===== src/rtl/csr_timer_compare_pkg.sv =====
// Shared CSR layout for the compare timer: control bit positions, prescale field, control struct.
package csr_timer_compare_pkg;

    localparam int CTRL_ENABLE           = 0;
    localparam int CTRL_PERIODIC         = 1;
    localparam int CTRL_IRQ_ENABLE       = 2;
    localparam int CTRL_MATCH_PENDING    = 3;
    localparam int CTRL_OVERFLOW_PENDING = 4;
    localparam int CTRL_PRESCALE_LSB     = 8;
    localparam int CTRL_PRESCALE_MSB     = 15;
    localparam int PRESCALE_WIDTH        = CTRL_PRESCALE_MSB - CTRL_PRESCALE_LSB + 1;

    typedef struct packed {
        logic [PRESCALE_WIDTH-1:0] prescale;
        logic                      overflow_pending;
        logic                      match_pending;
        logic                      irq_enable;
        logic                      periodic;
        logic                      enable;
    } ctrl_t;

    function automatic logic [31:0] pack_ctrl(input ctrl_t c);
        logic [31:0] r;
        r = '0;
        r[CTRL_ENABLE]           = c.enable;
        r[CTRL_PERIODIC]         = c.periodic;
        r[CTRL_IRQ_ENABLE]       = c.irq_enable;
        r[CTRL_MATCH_PENDING]    = c.match_pending;
        r[CTRL_OVERFLOW_PENDING] = c.overflow_pending;
        r[CTRL_PRESCALE_MSB:CTRL_PRESCALE_LSB] = c.prescale;
        return r;
    endfunction

endpackage


===== src/rtl/timer_prescaler.sv =====
// Divides qualified ticks: step fires on every (prescale+1)-th advance.
module timer_prescaler
    import csr_timer_compare_pkg::*;
(
    input  logic                      clk,
    input  logic                      rst,
    input  logic                      advance,
    input  logic                      clear,
    input  logic [PRESCALE_WIDTH-1:0] prescale,
    output logic                      step
);

    localparam logic [PRESCALE_WIDTH-1:0] ONE = {{(PRESCALE_WIDTH-1){1'b0}}, 1'b1};

    logic [PRESCALE_WIDTH-1:0] prescale_count;

    assign step = advance && (prescale_count == prescale);

    // clear restarts the interval but does not suppress a step already due this cycle
    always_ff @(posedge clk) begin
        if (rst) begin
            prescale_count <= '0;
        end else if (clear) begin
            prescale_count <= '0;
        end else if (advance) begin
            prescale_count <= step ? '0 : prescale_count + ONE;
        end
    end

endmodule


===== src/rtl/csr_timer_compare.sv =====
// CSR-mapped WIDTH-bit timer with compare match, overflow detection and a W1C-pending interrupt.
module csr_timer_compare
    import csr_timer_compare_pkg::*;
#(
    parameter int         WIDTH                 = 64,  // legal 33..64
    parameter logic [11:0] ADDRESS_COUNT_LOWER   = 12'h000,
    parameter logic [11:0] ADDRESS_COUNT_UPPER   = 12'h000,
    parameter logic [11:0] ADDRESS_COMPARE_LOWER = 12'h000,
    parameter logic [11:0] ADDRESS_COMPARE_UPPER = 12'h000,
    parameter logic [11:0] ADDRESS_CONTROL       = 12'h000
) (
    input  logic             clk,
    input  logic             rst,
    input  logic             csrWriteEnable,
    input  logic [11:0]      csrWriteAddress,
    input  logic [31:0]      csrWriteData,
    input  logic             csrReadEnable,
    input  logic [11:0]      csrReadAddress,
    output logic [31:0]      csrReadData,
    output logic             csrRequestOutput,
    input  logic             count,
    output logic [WIDTH-1:0] value,
    output logic             timerInterrupt
);

    localparam logic [WIDTH-1:0] COUNT_ONE = {{(WIDTH-1){1'b0}}, 1'b1};

    logic [WIDTH-1:0] counter;
    logic [WIDTH-1:0] compare;
    ctrl_t            ctrl;
    logic             step;

    wire wr_cnt_lo = csrWriteEnable && (csrWriteAddress == ADDRESS_COUNT_LOWER);
    wire wr_cnt_hi = csrWriteEnable && (csrWriteAddress == ADDRESS_COUNT_UPPER);
    wire wr_cmp_lo = csrWriteEnable && (csrWriteAddress == ADDRESS_COMPARE_LOWER);
    wire wr_cmp_hi = csrWriteEnable && (csrWriteAddress == ADDRESS_COMPARE_UPPER);
    wire wr_ctrl   = csrWriteEnable && (csrWriteAddress == ADDRESS_CONTROL);
    wire cnt_write = wr_cnt_lo || wr_cnt_hi;

    timer_prescaler u_prescaler (
        .clk      (clk),
        .rst      (rst),
        .advance  (ctrl.enable && count),
        .clear    (wr_ctrl),
        .prescale (ctrl.prescale),
        .step     (step)
    );

    // a software write to the counter swallows the step and any event it would raise
    wire step_eff = step && !cnt_write;
    wire is_equal = (counter == compare);
    wire match    = step_eff && is_equal;
    wire overflow = step_eff && !is_equal && (&counter);

    always_ff @(posedge clk) begin
        if (rst) begin
            counter <= '0;
            compare <= '1;
            ctrl    <= '{prescale: '0, overflow_pending: 1'b0, match_pending: 1'b0,
                         irq_enable: 1'b0, periodic: 1'b0, enable: 1'b1};
        end else begin
            if (cnt_write) begin
                if (wr_cnt_lo) counter[31:0]       <= csrWriteData;
                if (wr_cnt_hi) counter[WIDTH-1:32] <= csrWriteData[WIDTH-33:0];
            end else if (step) begin
                counter <= (match && ctrl.periodic) ? '0 : counter + COUNT_ONE;
            end
            if (wr_cmp_lo) compare[31:0]       <= csrWriteData;
            if (wr_cmp_hi) compare[WIDTH-1:32] <= csrWriteData[WIDTH-33:0];
            if (wr_ctrl) begin
                ctrl.enable     <= csrWriteData[CTRL_ENABLE];
                ctrl.periodic   <= csrWriteData[CTRL_PERIODIC];
                ctrl.irq_enable <= csrWriteData[CTRL_IRQ_ENABLE];
                ctrl.prescale   <= csrWriteData[CTRL_PRESCALE_MSB:CTRL_PRESCALE_LSB];
            end
            // set events beat a same-cycle write-one-to-clear
            ctrl.match_pending <= match ||
                (ctrl.match_pending && !(wr_ctrl && csrWriteData[CTRL_MATCH_PENDING]));
            ctrl.overflow_pending <= overflow ||
                (ctrl.overflow_pending && !(wr_ctrl && csrWriteData[CTRL_OVERFLOW_PENDING]));
        end
    end

    logic [31:0] count_upper;
    logic [31:0] compare_upper;

    always_comb begin
        count_upper                 = '0;
        compare_upper               = '0;
        count_upper[WIDTH-33:0]     = counter[WIDTH-1:32];
        compare_upper[WIDTH-33:0]   = compare[WIDTH-1:32];
    end

    always_comb begin
        csrReadData      = '0;
        csrRequestOutput = 1'b0;
        if (csrReadEnable) begin
            csrRequestOutput = 1'b1;
            if (csrReadAddress == ADDRESS_COUNT_LOWER)        csrReadData = counter[31:0];
            else if (csrReadAddress == ADDRESS_COUNT_UPPER)   csrReadData = count_upper;
            else if (csrReadAddress == ADDRESS_COMPARE_LOWER) csrReadData = compare[31:0];
            else if (csrReadAddress == ADDRESS_COMPARE_UPPER) csrReadData = compare_upper;
            else if (csrReadAddress == ADDRESS_CONTROL)       csrReadData = pack_ctrl(ctrl);
            else                                              csrRequestOutput = 1'b0;
        end
    end

    assign value          = counter;
    assign timerInterrupt = ctrl.irq_enable && (ctrl.match_pending || ctrl.overflow_pending);

endmodule


===== config.mk =====
export PLATFORM = ihp-sg13g2
export DESIGN_NAME = csr_timer_compare
export DESIGN_NICKNAME = d
export VERILOG_FILES = /design/src/rtl/csr_timer_compare_pkg.sv /design/src/rtl/timer_prescaler.sv /design/src/rtl/csr_timer_compare.sv
export SDC_FILE = /design/constraint.sdc
export NUM_CORES = 1
export LEC_CHECK = 0
export BUFFER_PORTS_ARGS = -buffer_cell sg13g2_buf_2
export CAP_MARGIN = 20
export CORE_ASPECT_RATIO = 1.25
export CORE_MARGIN = 20
export CORE_UTILIZATION = 57
export DETAILED_ROUTE_END_ITERATION = 16
export GPL_ROUTABILITY_DRIVEN = 0
export PLACE_DENSITY = 0.83
export SLEW_MARGIN = 20
export SYNTH_ARGS = -nofsm -noshare
export SYNTH_HDL_FRONTEND = slang
export SYNTH_SLANG_ARGS = --single-unit

===== constraint.sdc =====
create_clock -name clk -period 2.6 [get_ports clk]
set_clock_uncertainty 0.2 [all_clocks]
set_input_delay 0.26 -clock clk [delete_from_list [all_inputs] [get_ports clk]]
set_output_delay 0.26 -clock clk [all_outputs]
set_load 0.05 [all_outputs]

# Yosys cells after proc, flatten, opt, wreduce, memory -nomap -nowiden
# Cells that the tools add are included.
# word_totals
regBits	149
inputBits	61
output_inout_bits	98
elab_cells	46
# classes
addsub	2
n_eq_ne	2
n_mux	8
reduce_logical	25
# op_table
op	count
64-bit two-way mux	3
64-bit by 1-bit adder with 64-bit output, second input constant	1
64-bit == test	1
32-bit two-way mux	2
64-bit AND reduction	1
12-bit logical NOT	2
1-bit logical AND	13
8-bit by 1-bit adder with 8-bit output, second input constant	1
8-bit == test	1
8-bit two-way mux	1
1-bit logical NOT	4
1-bit logical OR	3
1-bit two-way mux	2
2-bit nonzero test	1
2-bit OR reduction	1

# Logic depth before layout (Yosys ltp)
# logic_depth
depth_word	9
depth_mapped	12

# Modules after synthesis
# Synthesis repeated with hierarchy kept, for this count alone.
# unflattened
hier_cells	1006
area_unflattened_um2	14432.0
# modules_own_cells
mod	n_inst	cells_each	area_each_um2	seq_area_each_um2
csr_timer_compare	1	961	13568.3	5290.8
timer_prescaler	1	45	863.7	391.9

# Worst setup path after synthesis
# OpenSTA, ideal clock, no wires.
# synth_timing
path_type	register to register
startpoint	reg counter[2], in the netlist value[2]
endpoint	reg counter[56], in the netlist value[56]
arrival_ns	1.802
t_required_ns	2.272
slack_ns	0.469
path_stages_with_launch	11
n_path_buf	2
synth_period_minus_slack_ns	2.131
cell_sequence	dfrbpq_1 -> buf_8 -> and3_1 -> buf_8 -> nand3_1 -> nor4_2 -> nand4_1 -> nor3_2 -> nand4_1 -> xor2_1 -> o21ai_1
# synth_between
elab_chain_cells	6
word_cells_on_any_way	7
cone_classes	add/sub: 1; eq/ne: 1; mux: 3; reduce/logical: 2
# synth_lines
element	line	rtl
from (decl)	csr_timer_compare.sv:28	logic [WIDTH-1:0] counter;
from (signal assigned)	csr_timer_compare.sv:63	if (wr_cnt_lo) counter[31:0] <= csrWriteData;
from (signal, indexed assignment)	csr_timer_compare.sv:64	if (wr_cnt_hi) counter[WIDTH-1:32] <= csrWriteData[WIDTH-33:0];
from (signal assigned)	csr_timer_compare.sv:66	counter <= (match && ctrl.periodic) ? '0 : counter + COUNT_ONE;
parallel branches: the longest is 3 deep, another holds 64-bit by 1-bit adder with 64-bit output	n/a	
64-bit two-way mux (*)	csr_timer_compare.sv:66	
64-bit two-way mux (*)	csr_timer_compare.sv:65	end else if (step) begin
64-bit two-way mux (*)	csr_timer_compare.sv:62	if (cnt_write) begin
# Mark *: on every way between the ends. The select of a mux whose other input is x is not followed.
# A chain may end at the register's enable or synchronous reset.

# Worst setup path in the final report
# layout_timing
startpoint	reg counter[24], in the netlist value[24]
endpoint	reg counter[57], in the netlist value[57]
# Same word-level chain as after synthesis.

==> results.json <==
{
  "max_cap_violations": 0,
  "synth.ff_latch_count": 116,
  "wl_metal4_um": 4290,
  "clk_latency_ns": 0.37,
  "grt_setup_unrepaired": "false",
  "status": "finished with violations",
  "cp_max_fo": 8,
  "final_cell_mix": "buf_2, dfrbpq_1, tiehi",
  "combPwrFrac_pct": 4.3,
  "p_per_area_nw_per_um2": 291,
  "wirelength_um": 39500,
  "avgSynthCellArea_um2": 14.6,
  "violations": "max-fanout violations",
  "wl_metal3_um": 16100,
  "cts_max_level": 5,
  "start_util_pct": 59.2,
  "switching_share_pct": 17.4,
  "setup_tns_ns": 0,
  "cts_tree": "done",
  "die-area_um2": 37800,
  "synth_area_leaders": "dfrbpq_1, nand2_1, a21oi_1, xor2_1, o21ai_1",
  "cts_buffers": 49,
  "antenna_found_initial": 0,
  "firstDrtPassIters": 5,
  "finalSetupViolCount": 0,
  "final_util_pct": 77.4,
  "overflow": 0,
  "critPathLaunchType": "flip-flop",
  "arrival_ns": 2.61,
  "vdd_drop_max_mv": 8.41,
  "cts_sinks": 116,
  "grt_first_pass_wirelength_um": 58400,
  "diodes": 0,
  "power.switching_mw": 0.896,
  "synth_area_um2": 13600,
  "critical_path_class": "reg -> reg",
  "wl_metal2_um": 18900,
  "via_per_inst": 6.39,
  "die_h_um": 213,
  "grt_pass1_vias": 7952,
  "relSlewSlack_pct": 76.4,
  "nFillCells": 995,
  "crit_slowest_cell": "nor4_1",
  "layout.cells.non_filler": 1292,
  "grt.total_usage_pct": 13.8,
  "std_cell_rows": 44,
  "internal-power_mw": 4.27,
  "final_common_cell": "buf_2",
  "tapCellCount": 0,
  "post_dp_cell_area_um2": 15600,
  "pwr-share-clk_pct": 50.0,
  "drt_iter0_markers": 711,
  "required_ns": 2.64,
  "clockBufferDepth": 3,
  "seq_area_frac_synth_pct": 41.9,
  "cp_cell_sequence": "xor2_1, nor4_1, nand4_1, nor4_1, nand3_1, buf_1, buf_1, buf_1, a21oi_1, mux2_1, a21oi_1",
  "numPlacedInstances": 1195,
  "vias": 8253,
  "core_um2": 22900,
  "nets": 1343,
  "power_mw": 5.16,
  "syn_to_final_growth_pct": 30.7,
  "cp_common_cell": "buf_1",
  "worst_pin_slew_ns": 0.591,
  "hpwl_um": 30100,
  "fp.dieW_um": 178,
  "hold_path_class": "in -> reg",
  "cts-root-buf": "buf_8",
  "worst-path-buf-inv": 3,
  "critPathTopFamily": "simple AND/OR/NAND/NOR gates",
  "drv_fanout": 1,
  "slowest_delay_ns": 0.30,
  "fin_crit_ns": 2.57,
  "antenna_left": 0,
  "stdcell_area_um2": 17700,
  "synth_area_leader_cell": "dfrbpq_1",
  "maxSlewViolCount": 0,
  "routedWlPerCell_um": 30.6,
  "grt_max_degree": 17,
  "synth_top_area_share_pct": 41.9,
  "port_buffers": 158,
  "synthCells": 930,
  "hold_violations": 0,
  "seq_power_share_pct": 45.7,
  "layout-drive-gt1-share_pct": 16.8,
  "yosysWarnings": 1,
  "end_kind": "flip-flop",
  "fmax_mhz": 389,
  "cts_resized": 0,
  "timing.final.crit_share_pct": 98.8,
  "drc": 0,
  "p_leak_nw": 447,
  "yosysUniqueCellTypes": 32,
  "clkSlewWorstSetupHoldPaths_ns": 0.03,
  "io_pins": 159
}
cells in the mapped netlist:
cell type	count
dfrbpq_1	116
nand3b_1	3
inv_1	34
nand2_1	108
mux2_1	4
a221oi_1	5
buf_1	70
and2_1	48
buf_8	9
a22oi_1	37
nor4_1	27
or3_1	8
buf_2	19
nor2_1	47
a21oi_1	80
o21ai_1	67
and4_1	12
a21o_1	2
nand2b_1	7
nor4_2	3
nor2b_1	4
nand3_1	55
tiehi	1
xor2_1	50
nor3_2	2
a21oi_2	1
or2_1	8
and4_2	1
xnor2_1	34
nor3_1	29
and3_1	14
nand4_1	25
sequential cells by signal, indices dropped and copies added (netlist names):
name and cells:
u_prescaler.prescale_count 8, ctrl 12, compare 32, value 64
final timing paths:
check	depth (start not counted)	slack, ns	end	from
setup reg to reg	11	0.03	value[57]	value[24]
setup / recovery	11	0.03	value[57]	value[24]
hold / removal	5	0.009	u_prescaler.prescale_count[0]	count
hold reg to reg	2	0.10	ctrl[2]	ctrl[2]
through the flow:
step / worst slack (ns) / hold WS (ns)
2_1_floorplan: 0.469 / 0.0788
3_3_place_gp: 0.345 / 0.0889
3_5_place_dp: 0.243 / 0.0929
4_1_cts: 0.233 / 0.00112
5_1_grt: 0.00119 / 0.00856
6_report: 0.0303 / 0.00883
power by group through the flow:
| stage | clock [mW] | combinational [mW] | sequential [mW] |
|---|---|---|---|
| after floorplan | 0 | 0.0919 | 2.38 |
| after global placement | 0 | 0.175 | 2.38 |
| after detailed placement | 0 | 0.177 | 2.38 |
| after CTS | 2.57 | 0.209 | 2.36 |
| after global routing | 2.68 | 0.235 | 2.36 |
| final | 2.58 | 0.220 | 2.36 |
tightest hold or removal path, stage by stage:
cell and delay (ns):
buf_2 0.07, nand2_1 0.08, nor3_1 0.06, a21oi_1 0.05, nor2_1 0.03
kinds of logic (layout without fill, tap and decap cells):
kind of cell	count (synthesis)	count (layout)	synth area share, %
XOR/XNOR	84	84	8.98
AND/OR/NAND/NOR	401	401	27.0
multiplexers	4	4	0.535
AO/OA/AOI/OAI	192	192	13.6
buffers and inverters	132	379	7.94
other	1	116	0.0535
flip-flops	116	116	41.9
layout make-up:
| class | instances | area [um2] | share of cell area, % |
|---|---|---|---|
| clock buffer | 49 | 1500 | 8.48 |
| sequential | 116 | 5680 | 32.0 |
| tie | 116 | 842 | 4.75 |
| inverter | 34 | 185 | 1.04 |
| clock inverter | 12 | 65.3 | 0.368 |
| timing repair buffer | 284 | 2650 | 15.0 |
| multi-input combinational | 681 | 6810 | 38.4 |
routing by layer:
metal | vias to the layer above | GRT usage, % | share of wire, %
Metal3 | 596 | 20.0 | 41
Metal1 | 3896 | - | -
Metal4 | 22 | 1.73 | 11
Metal2 | 3739 | 35.5 | 48
Metal5 | - | 0.0660 | 0.40
what timing repair did:
| item | 4_1_cts | 5_1_grt |
|---|---|---|
| hold buffers | 33 | 0 |
| endpoints found under the setup margin | 0 | 3 |
| hold endpoints to repair | 103 | 0 |
| setup buffers | 0 | 3 |
Note: power is estimated with default switching activity, not from simulation.
